This run uses the ASAP7 PDK with modified .lib files. The gates' delay, capacitance and power values were changed, so the results differ from those of the original ASAP7. The other PDK files (.lef, .gds, wire RC) are unchanged.

===== config.mk =====
export PLATFORM = asap7
export DESIGN_NAME = dram_arbiter
export DESIGN_NICKNAME = d
export VERILOG_FILES = /design/src/rtl/dram_arbiter.sv
export SDC_FILE = /design/constraint.sdc
export NUM_CORES = 1
export LEC_CHECK = 0
export BUFFER_PORTS_ARGS = -buffer_cell BUFx4_ASAP7_75t_R
export CAP_MARGIN = 15
export CORE_MARGIN = 1.2
export CORE_UTILIZATION = 40
export CORNER = TC
export DETAILED_ROUTE_END_ITERATION = 8
export PLACE_DENSITY = 0.74
export SLEW_MARGIN = 25
export SYNTH_ARGS = -nofsm -noshare
export SYNTH_HDL_FRONTEND = slang
export SYNTH_SLANG_ARGS = --single-unit
export TC_NLDM_LIB_FILES = /design/modified/asap7sc7p5t_AO_RVT_TT_nldm_211120.lib /design/modified/asap7sc7p5t_INVBUF_RVT_TT_nldm_220122.lib /design/modified/asap7sc7p5t_OA_RVT_TT_nldm_211120.lib /design/modified/asap7sc7p5t_SIMPLE_RVT_TT_nldm_211120.lib /design/modified/asap7sc7p5t_SEQ_RVT_TT_nldm_220123.lib

===== constraint.sdc =====
# times in ps, capacitances in fF
create_clock -name clk -period 370 [get_ports clk]
set_clock_uncertainty 15 [all_clocks]
set_input_delay 37 -clock clk [delete_from_list [all_inputs] [get_ports clk]]
set_output_delay 37 -clock clk [all_outputs]
set_load 2 [all_outputs]

===== src/rtl/dram_arbiter.sv =====
// dram_arbiter: shares one DRAM controller port between CPU single-word
// accesses and VGA 32-word burst reads, with a per-transaction timeout.
module dram_arbiter #(
   parameter int          TIMEOUT   = 64,
   parameter logic [15:0] ERR_RDATA = 16'hFFFF
) (
   input  logic        clk,
   input  logic        rst,
   input  logic        cpu_req,
   input  logic        cpu_we,
   input  logic [24:0] cpu_addr,
   input  logic [15:0] cpu_wdata,
   output logic        cpu_ack,
   output logic [15:0] cpu_rdata,
   input  logic        vga_req,
   input  logic        vga_urgent,
   input  logic [24:0] vga_addr,
   output logic        vga_ack,
   output logic [24:0] dram_addr,
   output logic        dram_write_en,
   output logic        dram_burst_en,
   output logic [15:0] dram_data_in,
   output logic        dram_refresh_data,
   input  logic        dram_data_ready,
   input  logic [15:0] dram_read_data,
   output logic        timeout_err,
   output logic        busy
);

   // Last WAIT count before abort; a 64-cycle budget saturates the counter.
   localparam logic [5:0] LIMIT =
      (TIMEOUT >= 64) ? 6'd63 : 6'(TIMEOUT - 1);

   typedef enum logic [1:0] {
      IDLE,
      ISSUE,
      WAIT,
      DONE
   } state_t;

   state_t      state;
   state_t      state_nx;
   logic        grant_cpu;
   logic        grant_vga;
   logic        last_vga;
   logic        cur_vga;
   logic        cur_read;
   logic        aborted;
   logic [5:0]  wait_cnt;
   logic        wait_end;
   logic        time_hit;
   logic [24:0] vga_base;

   // Bursts always start on a 32-word boundary.
   assign vga_base = vga_addr & ~25'h1F;

   assign time_hit = (wait_cnt == LIMIT);
   assign wait_end = dram_data_ready | time_hit;

   // State register.
   always_ff @(posedge clk) begin
      if (rst) begin
         state <= IDLE;
      end else begin
         state <= state_nx;
      end
   end

   // Arbitration, next state and per-state output pulses.
   always_comb begin
      state_nx          = state;
      grant_cpu         = 1'b0;
      grant_vga         = 1'b0;
      dram_refresh_data = 1'b0;
      cpu_ack           = 1'b0;
      vga_ack           = 1'b0;
      timeout_err       = 1'b0;
      busy              = 1'b1;
      unique case (state)
         IDLE: begin
            busy = 1'b0;
            if (cpu_req && vga_req) begin
               if (vga_urgent || !last_vga) begin
                  grant_vga = 1'b1;
               end else begin
                  grant_cpu = 1'b1;
               end
            end else if (cpu_req) begin
               grant_cpu = 1'b1;
            end else if (vga_req) begin
               grant_vga = 1'b1;
            end
            if (grant_cpu || grant_vga) begin
               state_nx = ISSUE;
            end
         end
         ISSUE: begin
            dram_refresh_data = 1'b1;
            state_nx          = WAIT;
         end
         WAIT: begin
            if (wait_end) begin
               state_nx = DONE;
            end
         end
         DONE: begin
            cpu_ack     = ~cur_vga;
            vga_ack     = cur_vga;
            timeout_err = aborted;
            state_nx    = IDLE;
         end
         default: begin
            state_nx = IDLE;
         end
      endcase
   end

   // Latch the granted request into the controller command registers.
   always_ff @(posedge clk) begin
      if (rst) begin
         dram_addr     <= '0;
         dram_write_en <= 1'b0;
         dram_burst_en <= 1'b0;
         dram_data_in  <= '0;
         last_vga      <= 1'b1;
         cur_vga       <= 1'b0;
         cur_read      <= 1'b0;
      end else begin
         if (grant_cpu) begin
            dram_addr     <= cpu_addr;
            dram_write_en <= cpu_we;
            dram_burst_en <= 1'b0;
            dram_data_in  <= cpu_wdata;
            last_vga      <= 1'b0;
            cur_vga       <= 1'b0;
            cur_read      <= ~cpu_we;
         end else if (grant_vga) begin
            dram_addr     <= vga_base;
            dram_write_en <= 1'b0;
            dram_burst_en <= 1'b1;
            last_vga      <= 1'b1;
            cur_vga       <= 1'b1;
            cur_read      <= 1'b0;
         end else if (state == WAIT && wait_end) begin
            dram_write_en <= 1'b0;
            dram_burst_en <= 1'b0;
         end
      end
   end

   // WAIT cycle counter and abort flag.
   always_ff @(posedge clk) begin
      if (rst) begin
         wait_cnt <= '0;
         aborted  <= 1'b0;
      end else if (state == ISSUE) begin
         wait_cnt <= '0;
         aborted  <= 1'b0;
      end else if (state == WAIT) begin
         wait_cnt <= wait_cnt + 6'd1;
         if (!dram_data_ready && time_hit) begin
            aborted <= 1'b1;
         end
      end
   end

   // CPU read data: captured on ready, error pattern on abort.
   always_ff @(posedge clk) begin
      if (rst) begin
         cpu_rdata <= '0;
      end else if (state == WAIT && cur_read) begin
         if (dram_data_ready) begin
            cpu_rdata <= dram_read_data;
         end else if (time_hit) begin
            cpu_rdata <= ERR_RDATA;
         end
      end
   end

endmodule


===== asap7_excerpts/config.mk =====
# From asap7/config.mk (excerpt)
# The design's config.mk overrides what is set with ?=.
export DONT_USE_CELLS          = *x1p*_ASAP7* *xp*_ASAP7*
export DONT_USE_CELLS          += SDF* ICG*
export IO_PLACER_H             ?= M4
export IO_PLACER_V             ?= M5
export PLACE_DENSITY ?= 0.60
export MIN_ROUTING_LAYER       ?= M2
export MIN_CLK_ROUTING_LAYER   ?= M4
export MAX_ROUTING_LAYER       ?= M7

===== asap7_excerpts/tech.lef =====
# From asap7/lef/asap7_tech_1x_201209.lef (excerpt)
LAYER M2
  TYPE ROUTING ;
  DIRECTION HORIZONTAL ;
  WIDTH 0.018 ;
  PITCH 0.045 0.036 ;
END M2
LAYER M3
  TYPE ROUTING ;
  DIRECTION VERTICAL ;
  PITCH 0.036 ;
  WIDTH 0.018 ;
END M3
LAYER M4
  TYPE ROUTING ;
  DIRECTION HORIZONTAL ;
  PITCH 0.048 ;
  WIDTH 0.024 ;
END M4
LAYER M5
  TYPE ROUTING ;
  DIRECTION VERTICAL ;
  PITCH 0.048 ;
  WIDTH 0.024 ;
END M5
LAYER M6
  TYPE ROUTING ;
  DIRECTION HORIZONTAL ;
  PITCH 0.064 ;
  WIDTH 0.032 ;
END M6
LAYER M7
  TYPE ROUTING ;
  DIRECTION VERTICAL ;
  PITCH 0.064 ;
  WIDTH 0.032 ;
  TYPE ROUTING ;
  DIRECTION VERTICAL ;
END M7
# From asap7/lef/asap7sc7p5t_28_R_1x_220121a.lef (excerpt)
SITE asap7sc7p5t
  CLASS CORE ;
  SIZE 0.054 BY 0.270 ;
END asap7sc7p5t

===== asap7_excerpts/setRC.tcl =====
# From asap7/setRC.tcl (excerpt)
# kohm/um and fF/um, for estimates until the routed wires are extracted.
set_layer_rc -layer M2 -resistance 4.62311E-02 -capacitance 1.84542E-01
set_layer_rc -layer M3 -resistance 3.63251E-02 -capacitance 1.53955E-01
set_layer_rc -layer M4 -resistance 2.03083E-02 -capacitance 1.89434E-01
set_layer_rc -layer M5 -resistance 1.93005E-02 -capacitance 1.71593E-01
set_layer_rc -layer M6 -resistance 1.18619E-02 -capacitance 1.76146E-01
set_layer_rc -layer M7 -resistance 1.25311E-02 -capacitance 1.47030E-01
set_wire_rc -signal -resistance 3.23151E-02 -capacitance 1.73323E-01
set_wire_rc -clock -resistance 5.13971E-02 -capacitance 1.44549E-01

===== asap7_excerpts/modified/cells.lib =====
/* Modified .lib (not the original ASAP7 values) */
/* Excerpt of the modified library that the flow read. It holds, for a selection of cell families,
   the type with the most instances after synthesis of run 1. Some cells of the worst setup path
   after layout of run 1 are included. Delay tables are given for some arcs of that path, cut to the
   rows and columns near its slews and loads. Of an arc's conditions, only those that set its delay
   on the path are kept. The other tables are samples, cut to their first index points. All files
   have the units and conditions of the first. Everything else is left out. */
/* /design/modified/asap7sc7p5t_AO_RVT_TT_nldm_211120.lib (modified) */
library (asap7sc7p5t_AO_RVT_TT_nldm_211120) {
  delay_model : table_lookup;
  capacitive_load_unit (1,ff);
  leakage_power_unit : "1pW";
  time_unit : "1ps";
  voltage_unit : "1V";
  nom_voltage : 0.7;
  lu_table_template (delay_template_7x7_x1) {
    variable_1 : input_net_transition;
    variable_2 : total_output_net_capacitance;
  }
  power_lut_template (power_template_7x7_x1) {
    variable_1 : input_transition_time;
    variable_2 : total_output_net_capacitance;
  }
  cell (AO22x1_ASAP7_75t_R) {
    area : 0.13122;
    leakage_power () {
      value : 94.3205;
    }
    pin (Y) {
      direction : output;
      function : "(A1 * A2) + (B1 * B2)";
      max_capacitance : 46.08;
      internal_power () {
        related_pin : "B2";
        when : "(!A1 * !A2 * B1)";
        rise_power (power_template_7x7_x1) {
          index_1 ("5, 10, 20");
          index_2 ("0.72, 1.44, 2.88");
          values ( \
            "0.0850742, 0.0885608, 0.0918605", \
            "0.0827544, 0.0858852, 0.0892586", \
            "0.0788337, 0.0808945, 0.0840279" \
          );
        }
      }
    }
    pin (A1) {
      direction : input;
      capacitance : 0.272499;
    }
    pin (A2) {
      direction : input;
      capacitance : 0.29826;
    }
    pin (B1) {
      direction : input;
      capacitance : 0.28976;
    }
    pin (B2) {
      direction : input;
      capacitance : 0.309113;
    }
  }
  cell (AO22x2_ASAP7_75t_R) {
    area : 0.1458;
    pin (Y) {
      direction : output;
      function : "(A1 * A2) + (B1 * B2)";
      max_capacitance : 92.16;
      timing () {
        related_pin : "B2";
        timing_sense : positive_unate;
        timing_type : combinational;
        when : "(!A1 * A2 * B1)";
        cell_fall (delay_template_7x7_x1) {
          index_1 ("10, 20, 40, 80");
          index_2 ("1.44, 2.88, 5.76");
          values ( \
            "48.1201, 54.4685, 64.9193", \
            "53.6315, 59.9254, 70.3516", \
            "64.7123, 71.0383, 81.454", \
            "81.5342, 88.1183, 98.9806" \
          );
        }
      }
    }
    pin (A1) {
      direction : input;
      capacitance : 0.372442;
    }
    pin (A2) {
      direction : input;
      capacitance : 0.407835;
    }
    pin (B1) {
      direction : input;
      capacitance : 0.39866;
    }
    pin (B2) {
      direction : input;
      capacitance : 0.42697;
    }
  }
}
/* /design/modified/asap7sc7p5t_INVBUF_RVT_TT_nldm_220122.lib (modified) */
library (asap7sc7p5t_INVBUF_RVT_TT_nldm_211120) {
  lu_table_template (delay_template_7x7_x1) {
    variable_1 : input_net_transition;
    variable_2 : total_output_net_capacitance;
  }
  cell (BUFx2_ASAP7_75t_R) {
    area : 0.0729;
    leakage_power () {
      value : 79.1271;
    }
    pin (Y) {
      direction : output;
      function : "A";
      max_capacitance : 92.16;
    }
    pin (A) {
      direction : input;
      capacitance : 0.432766;
    }
  }
  cell (BUFx3_ASAP7_75t_R) {
    area : 0.08748;
    pin (Y) {
      direction : output;
      function : "A";
      max_capacitance : 92.16;
      timing () {
        related_pin : "A";
        timing_sense : positive_unate;
        timing_type : combinational;
        cell_fall (delay_template_7x7_x1) {
          index_1 ("40, 80");
          index_2 ("1.44, 2.88, 5.76");
          values ( \
            "31.0515, 33.6134, 37.8597", \
            "40.4822, 43.2384, 47.7324" \
          );
        }
      }
    }
    pin (A) {
      direction : input;
      capacitance : 0.509968;
    }
  }
  cell (BUFx6f_ASAP7_75t_R) {
    area : 0.1458;
    pin (Y) {
      direction : output;
      function : "A";
      max_capacitance : 184.32;
      timing () {
        related_pin : "A";
        timing_sense : positive_unate;
        timing_type : combinational;
        cell_fall (delay_template_7x7_x1) {
          index_1 ("20, 40");
          index_2 ("11.52, 23.04");
          values ( \
            "29.9714, 37.3474", \
            "36.8511, 44.2876" \
          );
        }
      }
    }
    pin (A) {
      direction : input;
      capacitance : 0.974325;
    }
  }
  cell (INVx1_ASAP7_75t_R) {
    area : 0.04374;
    leakage_power () {
      value : 20.4635;
    }
    pin (Y) {
      direction : output;
      function : "!A";
      max_capacitance : 46.08;
      timing () {
        related_pin : "A";
        timing_sense : negative_unate;
        timing_type : combinational;
        cell_rise (delay_template_7x7_x1) {
          index_1 ("5, 10, 20");
          index_2 ("0.72, 1.44");
          values ( \
            "9.4628, 13.4825", \
            "11.9181, 15.9138", \
            "15.8827, 20.918" \
          );
        }
      }
    }
    pin (A) {
      direction : input;
      capacitance : 0.638526;
    }
  }
}
/* /design/modified/asap7sc7p5t_OA_RVT_TT_nldm_211120.lib (modified) */
library (asap7sc7p5t_OA_RVT_TT_nldm_211120) {
  lu_table_template (delay_template_7x7_x1) {
    variable_1 : input_net_transition;
    variable_2 : total_output_net_capacitance;
  }
  power_lut_template (power_template_7x7_x1) {
    variable_1 : input_transition_time;
    variable_2 : total_output_net_capacitance;
  }
  cell (OA211x2_ASAP7_75t_R) {
    area : 0.11664;
    leakage_power () {
      value : 77.6385;
    }
    pin (Y) {
      direction : output;
      function : "(A1 * B * C) + (A2 * B * C)";
      max_capacitance : 92.16;
      internal_power () {
        related_pin : "C";
        when : "(!A1 * A2 * B)";
        rise_power (power_template_7x7_x1) {
          index_1 ("5, 10, 20");
          index_2 ("1.44, 2.88, 5.76");
          values ( \
            "0.191574, 0.197866, 0.205906", \
            "0.189567, 0.196001, 0.204594", \
            "0.188138, 0.194079, 0.202154" \
          );
        }
      }
    }
    pin (A1) {
      direction : input;
      capacitance : 0.492973;
    }
    pin (A2) {
      direction : input;
      capacitance : 0.522077;
    }
    pin (B) {
      direction : input;
      capacitance : 0.39775;
    }
    pin (C) {
      direction : input;
      capacitance : 0.408499;
    }
  }
  cell (OA21x2_ASAP7_75t_R) {
    area : 0.10206;
    pin (Y) {
      direction : output;
      function : "(A1 * B) + (A2 * B)";
      max_capacitance : 92.16;
      timing () {
        related_pin : "A1";
        timing_sense : positive_unate;
        timing_type : combinational;
        cell_fall (delay_template_7x7_x1) {
          index_1 ("10, 20");
          index_2 ("1.44, 2.88");
          values ( \
            "41.9451, 47.7513", \
            "46.1595, 51.9589" \
          );
        }
      }
    }
    pin (A1) {
      direction : input;
      capacitance : 0.560231;
    }
    pin (A2) {
      direction : input;
      capacitance : 0.59074;
    }
    pin (B) {
      direction : input;
      capacitance : 0.578381;
    }
  }
}
/* /design/modified/asap7sc7p5t_SIMPLE_RVT_TT_nldm_211120.lib (modified) */
library (asap7sc7p5t_SIMPLE_RVT_TT_nldm_211120) {
  lu_table_template (delay_template_7x7_x1) {
    variable_1 : input_net_transition;
    variable_2 : total_output_net_capacitance;
  }
  cell (AND2x2_ASAP7_75t_R) {
    area : 0.08748;
    leakage_power () {
      value : 116.833;
    }
    pin (Y) {
      direction : output;
      function : "(A * B)";
      max_capacitance : 92.16;
    }
    pin (A) {
      direction : input;
      capacitance : 0.367328;
    }
    pin (B) {
      direction : input;
      capacitance : 0.400005;
    }
  }
  cell (AND2x4_ASAP7_75t_R) {
    area : 0.1458;
    pin (Y) {
      direction : output;
      function : "(A * B)";
      max_capacitance : 184.32;
      timing () {
        related_pin : "A";
        timing_sense : positive_unate;
        timing_type : combinational;
        cell_fall (delay_template_7x7_x1) {
          index_1 ("5, 10, 20, 40");
          index_2 ("2.88, 5.76");
          values ( \
            "27.3945, 31.7705", \
            "29.8747, 34.2598", \
            "35.1441, 39.554", \
            "44.6528, 49.0593" \
          );
        }
      }
    }
    pin (A) {
      direction : input;
      capacitance : 0.777343;
    }
    pin (B) {
      direction : input;
      capacitance : 0.749677;
    }
  }
  cell (NAND2x1_ASAP7_75t_R) {
    area : 0.08748;
    leakage_power () {
      value : 62.0401;
    }
    pin (Y) {
      direction : output;
      function : "(!A) + (!B)";
      max_capacitance : 46.08;
      timing () {
        related_pin : "A";
        timing_sense : negative_unate;
        timing_type : combinational;
        cell_rise (delay_template_7x7_x1) {
          index_1 ("5, 10");
          index_2 ("0.72, 1.44, 2.88");
          values ( \
            "18.6788, 24.0143, 34.421", \
            "21.7665, 27.2772, 37.6492" \
          );
        }
      }
    }
    pin (A) {
      direction : input;
      capacitance : 0.940674;
    }
    pin (B) {
      direction : input;
      capacitance : 0.940814;
    }
  }
  cell (NOR2x1_ASAP7_75t_R) {
    area : 0.08748;
    leakage_power () {
      value : 50.0583;
    }
    pin (Y) {
      direction : output;
      function : "(!A * !B)";
      max_capacitance : 46.08;
      timing () {
        related_pin : "A";
        timing_sense : negative_unate;
        timing_type : combinational;
        cell_rise (delay_template_7x7_x1) {
          index_1 ("5, 10, 20");
          index_2 ("0.72, 1.44");
          values ( \
            "18.1375, 23.6204", \
            "21.0759, 26.6021", \
            "25.7413, 31.8905" \
          );
        }
      }
    }
    pin (A) {
      direction : input;
      capacitance : 0.991346;
    }
    pin (B) {
      direction : input;
      capacitance : 1.00701;
    }
  }
  cell (OR4x1_ASAP7_75t_R) {
    area : 0.10206;
    leakage_power () {
      value : 60.4023;
    }
    pin (Y) {
      direction : output;
      function : "(A) + (B) + (C) + (D)";
      max_capacitance : 46.08;
      timing () {
        related_pin : "A";
        timing_sense : positive_unate;
        timing_type : combinational;
        cell_rise (delay_template_7x7_x1) {
          index_1 ("5, 10");
          index_2 ("0.72, 1.44");
          values ( \
            "15.251, 18.7153", \
            "17.1663, 20.6141" \
          );
        }
      }
    }
    pin (A) {
      direction : input;
      capacitance : 0.506749;
    }
    pin (B) {
      direction : input;
      capacitance : 0.469077;
    }
    pin (C) {
      direction : input;
      capacitance : 0.46561;
    }
    pin (D) {
      direction : input;
      capacitance : 0.482147;
    }
  }
  cell (XOR2x2_ASAP7_75t_R) {
    area : 0.16038;
    leakage_power () {
      value : 160.328;
    }
    pin (Y) {
      direction : output;
      function : "(A * !B) + (!A * B)";
      max_capacitance : 92.16;
      timing () {
        related_pin : "A";
        timing_sense : positive_unate;
        timing_type : combinational;
        when : "!B";
        cell_rise (delay_template_7x7_x1) {
          index_1 ("5, 10");
          index_2 ("1.44, 2.88, 5.76");
          values ( \
            "38.2996, 44.795, 55.9271", \
            "40.3052, 46.7962, 57.9281" \
          );
        }
      }
    }
    pin (A) {
      direction : input;
      capacitance : 0.635378;
    }
    pin (B) {
      direction : input;
      capacitance : 0.670701;
    }
  }
}
/* /design/modified/asap7sc7p5t_SEQ_RVT_TT_nldm_220123.lib (modified) */
library (asap7sc7p5t_SEQ_RVT_TT_nldm_220123) {
  lu_table_template (delay_template_7x7) {
    variable_1 : input_net_transition;
    variable_2 : total_output_net_capacitance;
  }
  power_lut_template (passive_power_template_7x1) {
    variable_1 : input_transition_time;
  }
  cell (DFFHQNx1_ASAP7_75t_R) {
    area : 0.2916;
    leakage_power () {
      value : 165.411;
    }
    pin (QN) {
      direction : output;
      function : "IQN";
      max_capacitance : 46.08;
      timing () {
        related_pin : "CLK";
        timing_sense : non_unate;
        timing_type : rising_edge;
        cell_fall (delay_template_7x7) {
          index_1 ("20, 40, 80");
          index_2 ("0.72, 1.44, 2.88");
          values ( \
            "99.8053, 110.166, 126.63", \
            "110.968, 121.312, 137.773", \
            "126.229, 136.631, 153.1" \
          );
        }
      }
    }
    pin (CLK) {
      direction : input;
      capacitance : 0.450999;
      internal_power () {
        when : "(!D * !QN)";
        fall_power (passive_power_template_7x1) {
          index_1 ("5, 10");
          values ( \
            "0.866494, 0.861312" \
          );
        }
      }
    }
    pin (D) {
      direction : input;
      capacitance : 0.530881;
    }
    ff (IQN,IQNN) {
      clocked_on : "CLK";
      next_state : "!D";
    }
  }
}

The following results are with the modified .lib, not the original.
# Cells and area after synthesis of run 1, for the excerpt's cell types
[synth_cell_usage] lib_cell="INVx1" count=72 total_area_um2=3.149
[synth_cell_usage] lib_cell="DFFHQNx1" count=71 total_area_um2=20.704
[synth_cell_usage] lib_cell="OA211x2" count=37 total_area_um2=4.316
[synth_cell_usage] lib_cell="AO22x1" count=25 total_area_um2=3.280
[synth_cell_usage] lib_cell="OA21x2" count=23 total_area_um2=2.347
[synth_cell_usage] lib_cell="NOR2x1" count=23 total_area_um2=2.012
[synth_cell_usage] lib_cell="BUFx2" count=20 total_area_um2=1.458
[synth_cell_usage] lib_cell="OR4x1" count=19 total_area_um2=1.939
[synth_cell_usage] lib_cell="AND2x2" count=12 total_area_um2=1.050
[synth_cell_usage] lib_cell="BUFx3" count=4 total_area_um2=0.350
[synth_cell_usage] lib_cell="XOR2x2" count=2 total_area_um2=0.321
[synth_cell_usage] lib_cell="BUFx6f" count=2 total_area_um2=0.292
[synth_cell_usage] lib_cell="AND2x4" count=1 total_area_um2=0.146
[synth_cell_usage] lib_cell="NAND2x1" count=1 total_area_um2=0.087
[synth_cell_usage] lib_cell="types not in the excerpt (13)" count=48 total_area_um2=4.753
[synth_cell_usage] lib_cell="total" count=360 total_area_um2=46.204

# Slew, load and delay along the final worst setup path of run 1
# Extracted parasitics: loads include the wires, and delays are computed at the effective capacitance, not at the whole load.
[layout_path_start] path_type="register to register" launch_clock_arrival_ps=66.3
[layout_path_arcs] lib_cell="DFFHQNx1" arc="CLK -> QN" edges="rise -> fall" input_wire_delay_ps=0.0 input_slew_ps=23.0 fanout=2 output_load_fF=1.17 cell_delay_ps=107.9 t_out_ps=174.2
[layout_path_arcs] lib_cell="BUFx3" arc="A -> Y" edges="fall -> fall" input_wire_delay_ps=0.1 input_slew_ps=44.4 fanout=3 output_load_fF=2.76 cell_delay_ps=34.3 t_out_ps=208.6
[layout_path_arcs] lib_cell="AND2x4" arc="A -> Y" edges="fall -> fall" input_wire_delay_ps=0.2 input_slew_ps=13.5 fanout=3 output_load_fF=3.48 cell_delay_ps=32.5 t_out_ps=241.3
[layout_path_arcs] lib_cell="OA211x2" arc="B -> Y" edges="fall -> fall" input_wire_delay_ps=0.2 input_slew_ps=15.5 fanout=1 output_load_fF=1.00 cell_delay_ps=62.4 t_out_ps=303.9
[layout_path_arcs] lib_cell="BUFx6f" arc="A -> Y" edges="fall -> fall" input_wire_delay_ps=0.0 input_slew_ps=22.9 fanout=22 output_load_fF=12.30 cell_delay_ps=30.6 t_out_ps=334.6
[layout_path_arcs] lib_cell="AO22x2" arc="B2 -> Y" edges="fall -> fall" input_wire_delay_ps=1.9 input_slew_ps=22.8 fanout=1 output_load_fF=1.07 cell_delay_ps=53.5 t_out_ps=390.0
[layout_path_arcs] lib_cell="OA21x2" arc="A1 -> Y" edges="fall -> fall" input_wire_delay_ps=0.2 input_slew_ps=18.4 fanout=1 output_load_fF=0.80 cell_delay_ps=42.9 t_out_ps=433.1
[layout_path_end] t_arrival_ps=433.1 required_time_ps=414.5 slack_ps=-18.6

The following results are with the modified .lib, not the original.
==> impl.org, run 1 <==
** STA
- Headroom to the max-slew limit came out at ~77%.
- Setup violations remaining at the end of the flow were counted as 45.
- The number of endpoints with negative hold slack in the final report was 0.
- Final period util :: 105.0%
- Setup repair after global routing missed its margin :: yes
- Transition time at the pin with the least slew margin :: 72.65 ps
- For the finished layout, the period the worst path requires is 388.6 ps.
- The number of pins with negative max-slew slack in the final report came to 0.
- Static timing analysis puts the maximum clock frequency at around 2.6 GHz.
- After layout, the worst setup slack is -18.61 ps.

** Drt
- Initial DRC count :: 61
- The first TritonRoute pass finished after 3 iterations.
- For this block, the routed nets add up to around 1200 µm of wire.
- For this run, design rule violations remaining after detail routing come to 0.
- The routed layout has 3933 vias.
- Vias per inst :: 6.333
- After detailed routing, the average wire length per cell comes to 1.870 µm.
- Residual antenna-violating net count after detailed routing :: 0

** Hold path
- Type of the worst min-delay path :: in -> reg
- The startpoint identified for the worst hold timing path is rst.

** Setup path
- Crit start category :: register
- Worst setup path endpoint :: dram_addr[22]
- Walking the worst path, the cells encountered are BUFx3, AND2x4, OA211x2, BUFx6f, AO22x2, OA21x2.
- Maximum net fanout on the critical path :: 22
- Nature of the critical path endpoint :: register
- Together, buffers and inverters on the worst path number 2.
- Worst Reg-to-Reg Cells :: 6
- The largest single stage delay on the critical path is between 100 and 150 ps.
- CP Data Required Time :: 415 ps
- Number of stages on the worst setup path :: 6
- Critical path data arrival time :: between 400 and 500 ps
- The endpoint identified for the worst register-to-register timing path is dram_addr[22].
- Classification of the worst setup path :: reg -> reg
- Worst reg2reg setup slack :: -19 ps
- On the critical path, the stage with the largest delay is an instance of DFFHQNx1_ASAP7_75t_R.
- Launch point of the critical path :: state[0]
- Beginning of the worst register-to-register path :: state[0]
- The cell family contributing the most delay on the critical path is compound AO/OA/AOI/OAI gates.

** Cells and area
- Of the cells placed in the final design, the portion with a size suffix greater than 1 is between 60 and 70%.
- Final #Nets :: 627
- Once layout is complete, the cells apart from fillers number around 620.
- Relative to the synthesized area, the layout overhead comes to 48.31%.
- Total inserted antenna cells :: 0

** Floorplan
- Once the floorplan was initialized, standard cells occupied 41.04% of the core.
- Die extent in y :: 13.15 µm
- The floorplan step defined a die boundary enclosing 172.8 µm².
- The core region is between 100 and 150 µm².
- Ports placed on the boundary :: 153
- Die width :: 13.15 µm
- The initialized floorplan defines 39 standard-cell rows.

** Logic synthesis
- Cell variety after synth :: 27
- For this run, the number of Yosys warnings is 1.
- The most used flip-flop cell after synthesis is DFFHQNx1_ASAP7_75t_R.
- By instance count, the leading cell after synthesis is INVx1_ASAP7_75t_R.
- Ys async rst share :: 0%
- Sequential share of the synthesized area :: 44.81%
- The synthesized netlist occupies a cell area of 46.20 µm².
- Gate count after technology mapping :: 360
- Top cells by count, synth :: INVx1_ASAP7_75t_R (72), DFFHQNx1_ASAP7_75t_R (71), OA211x2_ASAP7_75t_R (37)
- Leading post-synthesis cells by cell area :: DFFHQNx1_ASAP7_75t_R (45%), OA211x2_ASAP7_75t_R (9.3%), AO22x1_ASAP7_75t_R (7.1%), INVx1_ASAP7_75t_R (6.8%), OA21x2_ASAP7_75t_R (5.1%)
- Post-Syn Nets :: 449
- Each instance of the synthesized netlist takes up on average around 0.13 µm².
- Top cell type's share of synthesized area :: 44.81%
- Summed over all instances, the cell type with the most area after synthesis is DFFHQNx1_ASAP7_75t_R.
- Number of synthesized register bits :: 71

** Placed design
- Detailed placer's ending HPWL :: 848.8 µm
- IO Port Bufs :: 147
- At the end of routability-driven placement, the weighted congestion stood at approximately 0.54.
- DP Worst Slack :: -18.05 ps
- Number of cells in the design after placement :: 588

** Outcome
- The checks that failed: setup timing.
- Result of the run :: finished with violations

** Power
- The design draws 691.2 µW.
- Net switching is between 20% and 30% of the power.
- Power Internal :: ~550 µW
- VDD sags by at most 4495 µV.
- For this design the total switching power over the nets is ~140 µW.
- Clock Power Share :: 21.8%
- Of the total power, combinational logic draws 22.6%.
- Leakage power :: 0.04495 µW
- Of the total power, registers draw 55.5%.
- Cell area power density :: approximately 10000 mW/mm²

** Clock network
- Num CTS Buffers :: 9
- Root Driver :: BUFx4_ASAP7_75t_R
- TritonCTS built the clock tree.
- Depth of the CTS H-tree :: 3
- CTS clock-pin slew for the worst setup and hold paths :: about 23 ps
- Worst-case clock buffer depth :: 2
- Counting every sink on the clock net gives 71.
- Clock latency at the later pin of the worst-skew pair :: 67 ps

** Run
- Max-cap viol count :: 0

** Global routing
- First-pass GRT wire length :: between 1500 and 2000 µm
- Global routing used a little over 8% of the available tracks.
- Entering global routing, the biggest net connects between 40 and 50 pins.
- The number of global-route vias before repair is 3888.
- GR Overflow Total :: 0
[state kept, by name, summed over array words and instances (netlist names), 2 cells and up]
register	flops
cpu_rdata	16
dram_addr	25
dram_data_in	16
state	2
wait_cnt	6
[per-layer routing]
layer	routed length, µm	GRT usage, %	vias to the layer above
M1	-	-	1558
M2	469	18.04	2029
M3	508	14.21	255
M4	103	3.242	91
M5	80	4.262	0
M6	0	0	0
M7	0	0	-
[layout make-up]
type | instances | area [µm²]
fill | 613 | 44.06
multi-input combinational | 190 | 20.92
sequential | 71 | 20.70
timing repair buffer | 193 | 19.65
inverter | 73 | 3.324
tap | 78 | 2.274
clock buffer | 13 | 1.458
clock inverter | 3 | 0.1895
[power groups by stage]
stage | Combinational [µW] | Clock [µW] | Sequential [µW]
finish | 157 | 151 | 384
global route | 163 | 160 | 385
CTS | 155 | 153 | 384
detailed placement | 146 | 0 | 399
global placement | 145 | 0 | 398
floorplan | 89.6 | 0 | 398
[timing repair]
item	in CTS	in global routing
setup endpoints to repair	60	63
hold buffers	5	0
gates cloned	2	1
pin swaps	6	17
resized for setup	22	14
setup buffers	7	3
endpoints found under the hold margin	4	0
[metrics by stage]
step | setup TNS [ps] | utilization (%) | instance area [µm²] | hold slack, ps
2_1_floorplan | -834.4 | - | 47.30 | 12.06
4_1_cts | -483.2 | 60.42 | 68.03 | 3.017
3_3_place_gp | -391.0 | 57.54 | 64.78 | 49.48
5_1_grt | -874.5 | 60.87 | 68.53 | 3.417
6_report | -576.0 | 60.87 | 68.53 | 5.691
3_5_place_dp | -628.9 | 57.54 | 64.78 | 50.25
[placed cells by master (no fill, tap or decap), types with 7 or more instances in the layout]
| master | instances |
|---|---|
| BUFx6f_ASAP7_75t_R | 14 |
| NOR2x1_ASAP7_75t_R | 16 |
| OR4x1_ASAP7_75t_R | 19 |
| OA21x2_ASAP7_75t_R | 23 |
| INVx1_ASAP7_75t_R | 68 |
| AND2x2_ASAP7_75t_R | 12 |
| BUFx4_ASAP7_75t_R | 154 |
| OA211x2_ASAP7_75t_R | 37 |
| OR2x2_ASAP7_75t_R | 18 |
| OR3x1_ASAP7_75t_R | 8 |
| NOR2x2_ASAP7_75t_R | 7 |
| BUFx3_ASAP7_75t_R | 28 |
| DFFHQNx1_ASAP7_75t_R | 71 |
| AO22x2_ASAP7_75t_R | 20 |
[logic make-up after synthesis]
family / after synthesis / share of synthesized area (%)
buffers and inverters: 99 / 11.55
AOI/OAI and AO/OA: 96 / 24.11
and+or+nand+nor: 91 / 18.49
DFF: 71 / 44.81
xor gates and xnor gates: 3 / 1.041
[worst register-to-register path, stage delays in order, from the launching register on]
cell	delay, ps
DFFHQNx1_ASAP7_75t_R	108
BUFx3_ASAP7_75t_R	34
AND2x4_ASAP7_75t_R	33
OA211x2_ASAP7_75t_R	63
BUFx6f_ASAP7_75t_R	31
AO22x2_ASAP7_75t_R	55
OA21x2_ASAP7_75t_R	43
[worst min-delay path by stage]
stage	end	cells past startpoint
global placement	state[1]	2
detailed placement	state[1]	2
CTS	state[1]	4
finish	state[1]	4
floorplan	aborted	1
global route	aborted	4
No activity file was read; power rests on OpenSTA's default activity.
==> run 2, diff against run 1 <==
Settings changed: HOLD_SLACK_MARGIN set to 10.0.
The following results are with the modified .lib, not the original.
==> run 2 against run 1 <==
  * The run still ends with setup timing unresolved
  * Critical path depth unchanged
  * Power up 0.33%
  * Sequential share of layout area down 0.32 points
  * Worst setup slack worse by 0.43 ps
  * Critical endpoint unchanged
  * Largest power group unchanged
  * Highest routed layer unchanged
==> impl.org, run 2 (synthesized netlist as in run 1, its figures left out) <==
** Global routing
- First-pass GRT wire length :: 1864 µm (+1.0%)
- The number of global-route vias before repair is 3926 (+0.98%).
- The overall global routing resource usage came to 8.134% (+0.082 points).
- The pin count of the biggest net entering global routing came to 49 (unchanged).
- GR Overflow Total :: 0 (unchanged)

** Cells and area
- Area delta synth->final :: 49.92%
- The register with the most flip-flops in the final layout is dram_addr.
- The number of nets in the layout came to 636 (+1.4%).
- Largest registers :: dram_addr (25), cpu_rdata (16), dram_data_in (16)
- The final non-filler cell total came to 630 (+1.4%).
- Leading cell type in the layout, fill and taps excluded :: BUFx4_ASAP7_75t_R
- Leaving out fill and tap cells, the most frequent cells in the layout are BUFx4_ASAP7_75t_R (154), DFFHQNx1_ASAP7_75t_R (71), INVx1_ASAP7_75t_R (68), OA211x2_ASAP7_75t_R (37), BUFx3_ASAP7_75t_R (26).
- The number of antenna cells inserted was 0 (unchanged).
- The share of cells above drive strength 1 is 62.68% (+0.62 points).
- Largest register FFs :: 25 (unchanged)

** Setup path
- Nature of the critical path endpoint :: register
- The worst register-to-register path begins at state[0].
- The required arrival time at the worst endpoint was 414 ps (about the same).
- Classification of the worst setup path :: reg -> reg
- The critical path data arrival time was 433 ps (about the same).
- Crit start category :: register
- The maximum net fanout on the critical path came to 22 (unchanged).
- Launch point of the critical path :: state[0]

** Placed design
- IO Port Bufs :: 147 (unchanged)
- The global placement routability congestion was 0.5417 (unchanged).
- The cell count after placement was 588 (unchanged).
- Detailed placer's ending HPWL :: 848.8 µm (unchanged)

** Drt
- First drt pass iteration count :: 3 (unchanged)
- The count of nets left with antenna violations after detail routing is 0 (unchanged).
- The via total after detailed routing came to 3949 (+0.41%).
- The final routed wirelength across all metal layers is 1165 µm (+0.34%).
- Per-cell routed wire length :: 1.849 µm (-1.1%)
- The routed via count divided by cell count came to 6.268 (-1.0%).
- Initial DRC count :: 59 (-3.3%)
- Residual DRC :: 0 (unchanged)

** STA
- Setup repair after global routing missed its margin :: yes
- Max Clock Freq :: 2.570 GHz (-0.11%)
- The final setup violation count was 45 (unchanged).
- The worst hold margin was 14.93 ps (+9.243 ps).
- Hold Vio Cnt, Final :: 0 (unchanged)
- Final period util :: 105.1% (+0.12 points)
- Transition time at the pin with the least slew margin :: 72.08 ps (-0.5656 ps)
- The worst path setup slack after routing came to -19.04 ps (-0.4299 ps).
- Worst slew margin relative to its limit :: 77.48% (+0.18 points)
- Max Transition Viols Final :: 0 (unchanged)
- Min Tclk post-route :: 389.0 ps (+0.4299 ps)

** Floorplan
- Number of cell rows :: 39 (unchanged)
- Initial core utilization :: 41.04% (unchanged)
- Die extent in y :: 13.15 µm (unchanged)
- Total Die Area :: 172.8 µm² (unchanged)
- Core footprint :: 112.6 µm² (unchanged)
- The total I/O pin count came to 153 (unchanged).
- The die extent in x is 13.15 µm (unchanged).

** Hold path
- The worst hold path belongs to the class in -> reg.
- In this run the most critical hold path is launched from cpu_addr[4].

** Run
- Max-cap viol count :: 0 (unchanged)

** Clock network
- The worst-skew pair later-pin latency was 67 ps (about the same).
- CTS placed an instance of BUFx4_ASAP7_75t_R at the clock tree root.
- CTS clock-pin slew for the worst setup and hold paths :: 23 ps (about the same)
- Worst-case clock buffer depth :: 2 (unchanged)
- CTS tree :: done
- The clock sink total came to 71 (unchanged).
- Depth of the CTS H-tree :: 3 (unchanged)
- Num CTS Buffers :: 9 (unchanged)

** Power
- Worst supply voltage drop on vdd :: 4492 µV (about the same)
- Leakage power :: 0.04546 µW (+1.2%)
- Cell area power density :: 10010 mW/mm² (-0.75%)

** Outcome
- The checks that failed: setup timing.
- Result of the run :: finished with violations
run 2: cell type report:
cell class	instances	area (µm²)
Clock buffer	13	1.458
Clock inverter	3	0.1895
Fill cell	619	43.32
Inverter	73	3.324
Multi-Input combinational cell	190	20.92
Sequential cell	71	20.70
Tap cell	78	2.274
Timing Repair Buffer	202	20.40
run 2: routing by layer:
metal | vias up | GRT usage (%) | wire length [µm]
M3 | 265 | 14.72 | 520
M2 | 2019 | 18.06 | 461
M7 | - | 0 | 0
M5 | 0 | 4.031 | 75
M4 | 89 | 3.242 | 107
M1 | 1576 | - | -
M6 | 0 | 0 | 0
run 2: timing repair:
| action | CTS | global route |
|---|---|---|
| setup buffers | 7 | 3 |
| setup endpoints to repair | 60 | 63 |
| hold buffers | 10 | 4 |
| pin swaps | 6 | 16 |
| gates resized for setup | 22 | 17 |
| hold endpoints to repair | 7 | 4 |
| gates cloned | 2 | 1 |
run 2: final timing paths:
path	cells after the start	endpoint	slack (ps)
max	6	dram_addr[22]	-19
max reg2reg	6	dram_addr[22]	-19
min reg2reg	3	wait_cnt[5]	123
min	3	dram_addr[4]	15
run 2: report_power, final:
| group | internal (µW) | switching (µW) | total [µW] |
|---|---|---|---|
| Sequential | 376 | 8.16 | 384 |
| Clock | 75.9 | 75.0 | 151 |
| Combinational | 97.1 | 61.5 | 159 |
| Total | 549 | 145 | 693 |
run 2: per-stage QoR:
step	instance area [µm²]	util [%]	TNS [ps]	setup slack [ps]	power (µW)
6_report	69.27	61.53	-596.0	-19.04	693.5
5_1_grt	69.27	61.53	-993.5	-23.42	710.9
4_1_cts	68.39	60.75	-483.2	-16.00	692.3
3_5_place_dp	64.78	57.54	-628.9	-18.05	545.0
3_3_place_gp	64.78	57.54	-391.0	-11.17	543.6
2_1_floorplan	47.30	-	-834.4	-38.54	487.7
run 2: critical path, stage by stage, from the launching register on:
cell,delay [ps]
DFFHQNx1_ASAP7_75t_R,108
BUFx3_ASAP7_75t_R,34
AND2x4_ASAP7_75t_R,33
OA211x2_ASAP7_75t_R,63
BUFx6f_ASAP7_75t_R,31
AO22x2_ASAP7_75t_R,54
OA21x2_ASAP7_75t_R,43
==> run 3, diff against run 2 <==
Settings changed: CORE_UTILIZATION 40 to 35, PLACE_DENSITY 0.74 to 0.61.
The following results are with the modified .lib, not the original.
==> run 3 against run 2 <==
  * The flow still finishes with violations (setup timing)
  * Sequential power about the same
  * Combinational power up 10%
  * Power down 0.33%
  * Critical path depth up 2
  * Highest routed layer unchanged
  * Fmax up 1.2%
  * Clock power down 13%
  * Worst hold slack worse by 1.1 ps
==> impl.org, run 3 (synthesized netlist as in run 1, its figures left out) <==
** Placed design
- The count of buffers inserted at the top-level ports is 147 (unchanged).
- Detailed placer's ending HPWL :: 875.8 µm (+3.2%)
- Routability Congestion :: 0.5376 (-0.76%)
- DP Worst Slack :: -19.50 ps (-1.444 ps)

** Floorplan
- Total Die Area :: 192.9 µm² (+12%)
- Ports placed on the boundary :: 153 (unchanged)
- The height of the die is 13.89 µm (+5.6%).
- Core footprint :: 126.1 µm² (+12%)
- Number of cell rows :: 41 (+5.1%)
- Die width :: 13.89 µm (+5.6%)
- Initial core utilization :: 36.63% (-4.4 points)

** Hold path
- The worst hold path belongs to the class in -> reg.

** Power
- Leakage power :: 0.04644 µW (+2.1%)
- The power density of the placed cells was 9766 mW/mm² (-2.4%).
- The maximum VDD drop is 2863 µV (-36%).

** Setup path
- CP delay by family, top :: flip-flops
- The critical path in this run is classified as reg -> reg.
- CP Data Required Time :: 411 ps (-4 ps)
- Crit start category :: register
- Delay of the slowest cell on the worst path :: 118 ps (+10 ps)
- On the critical path, the stage with the largest delay is an instance of DFFHQNx1_ASAP7_75t_R.
- The maximum net fanout on the critical path was 19 (-14%).
- Nature of the critical path endpoint :: register
- The critical path data arrival time was 425 ps (-8 ps).
- The slack of the worst reg-to-reg path was -14 ps (+5 ps).
- The sum of buffers and inverters on the critical path is 4 (+2).
- By instance count, the cell type seen most on the critical path is BUFx6f_ASAP7_75t_R.
- Traced cell by cell, the critical path runs through AND2x4, BUFx6f, INVx5, BUFx6f, OR3x1, BUFx6f, OR2x2, OA211x2.

** Global routing
- The number of global-route vias before repair was 3759 (-4.3%).
- First-pass GRT wire length :: 1865 µm (about the same)
- GR Overflow Total :: 0 (unchanged)
- The overall global routing resource usage was 7.629% (-0.51 points).
- Maximum number of pins on one net before global-route repair :: 29 (-41%)

** STA
- Max Clock Freq :: 2.601 GHz (+1.2%)
- Setup TNS after final layout :: -437.9 ps (+158.1 ps)
- The transition time of the tightest slew-check pin came to 111.5 ps (+39.42 ps).
- Final period util :: 103.9% (-1.2 points)
- Worst slew margin relative to its limit :: 65.16% (-12 points)
- The number of endpoints with negative hold slack in the final report came to 0 (unchanged).
- The worst path setup slack after routing came to -14.47 ps (+4.575 ps).
- The final setup violation count is 47 (+4.4%).
- Setup repair after global routing missed its margin :: yes
- Max Transition Viols Final :: 0 (unchanged)
- Min Tclk post-route :: 384.5 ps (-4.575 ps)

** Cells and area
- Leaving out fill and tap cells, the most frequent cell in the layout is BUFx4_ASAP7_75t_R.
- Area delta synth->final :: 53.17%
- The number of fill cells in the layout is 703 (+14%).
- Register with the highest flop count :: dram_addr
- Largest register FFs :: 25 (unchanged)
- Proportion of layout cells with a drive suffix above 1 :: 64.09% (+1.4 points)
- The library cells used most frequently in the layout, excluding fill and tap cells, are BUFx4_ASAP7_75t_R (155), DFFHQNx1_ASAP7_75t_R (71), INVx1_ASAP7_75t_R (68), OA211x2_ASAP7_75t_R (37), BUFx3_ASAP7_75t_R (29).
- The largest registers in the layout are dram_addr (25), cpu_rdata (16), dram_data_in (16).
- The number of nets in the layout came to 644 (+1.3%).
- Total inserted antenna cells :: 0 (unchanged)

** Outcome
- The flow ran to the end, but the final reports show violations.
- The checks that failed: setup timing.

** Drt
- Vias per inst :: 6.002 (-4.3%)
- Residual antenna-violating net count after detailed routing :: 0 (unchanged)
- The mean routed wirelength per cell came to 1.881 µm (+1.7%).
- Total wirelength of the detailed-routed design :: 1202 µm (+3.2%)
- Via count :: 3835 (-2.9%)
- First drt pass iteration count :: 3 (unchanged)
- Residual DRC :: 0 (unchanged)
- Initial DRC count :: 80 (+36%)

** Clock network
- The clock sink total is 71 (unchanged).
- The TritonCTS buffer count was 9 (unchanged).
- Worst-case clock buffer depth :: 2 (unchanged)
- Root Driver :: BUFx4_ASAP7_75t_R
- CTS tree :: done
- The worst-skew pair later-pin latency is 66 ps (about the same).
- The CTS H-tree depth came to 3 (unchanged).
- CTS clock-pin slew for the worst setup and hold paths :: 23 ps (about the same)

** Run
- The number of violations of the max-capacitance limit is 0 (unchanged).
run 3: changes by cell type in the layout (fill, tap and decap cells not counted), sizes merged:
cell	before	now
BUF	215	221
INV	76	75
run 3: timing repair:
item	CTS	global route
cloned	2	1
hold endpoints to repair	8	3
hold buffers	10	3
setup buffers	4	4
setup endpoints to repair	62	67
pin swaps	10	16
gates resized for setup	35	16
run 3: worst paths after layout:
| kind | startpoint | end | depth (start not counted) |
|---|---|---|---|
| max | state[0] | dram_data_in[3] | 8 |
| min | cpu_addr[2] | dram_addr[2] | 3 |
| max reg2reg | state[0] | dram_data_in[3] | 8 |
| min reg2reg | wait_cnt[3] | wait_cnt[3] | 3 |
run 3: through the flow:
step	area [µm²]	utilization (%)	total power, µW	hold slack (ps)	instances
global placement	66.18	52.47	553.7	50.07	602
finish	70.77	56.11	691.2	13.83	639
detailed placement	66.18	52.47	554.2	49.95	602
CTS	69.65	55.22	688.8	10.57	631
floorplan	47.30	-	487.7	12.06	360
global route	70.77	56.11	710.3	10.49	639
run 3: layout make-up:
class,instances,area (µm²),share of cell area (%)
clock buffer,11,1.166,1.648
multi-input combinational,190,21.24,30.02
sequential,71,20.70,29.25
inverter,73,3.368,4.759
timing repair buffer,210,21.78,30.78
clock inverter,2,0.1166,0.1648
tap,82,2.391,3.379
run 3: worst register-to-register path, delay by kind of cell (launching register included):
family                 cells  stage delay, ps
buffers and inverters      4              77
and+or+nand+nor            3             108
DFF                        1             118
AOI/OAI and AO/OA          1              57
run 3: power breakdown:
group	switching (µW)	internal (µW)	total, µW
Sequential	8.91	376	385
Clock	71.0	60.0	131
Combinational	64.4	111	175
Total	144	547	691
run 3: layer usage:
metal	track usage, %	wire length, µm	up-vias
M1	-	-	1589
M2	16.93	477	1936
M3	13.32	518	225
M4	3.697	130	85
M5	3.925	76	0
M6	0	0	0
M7	0	0	-
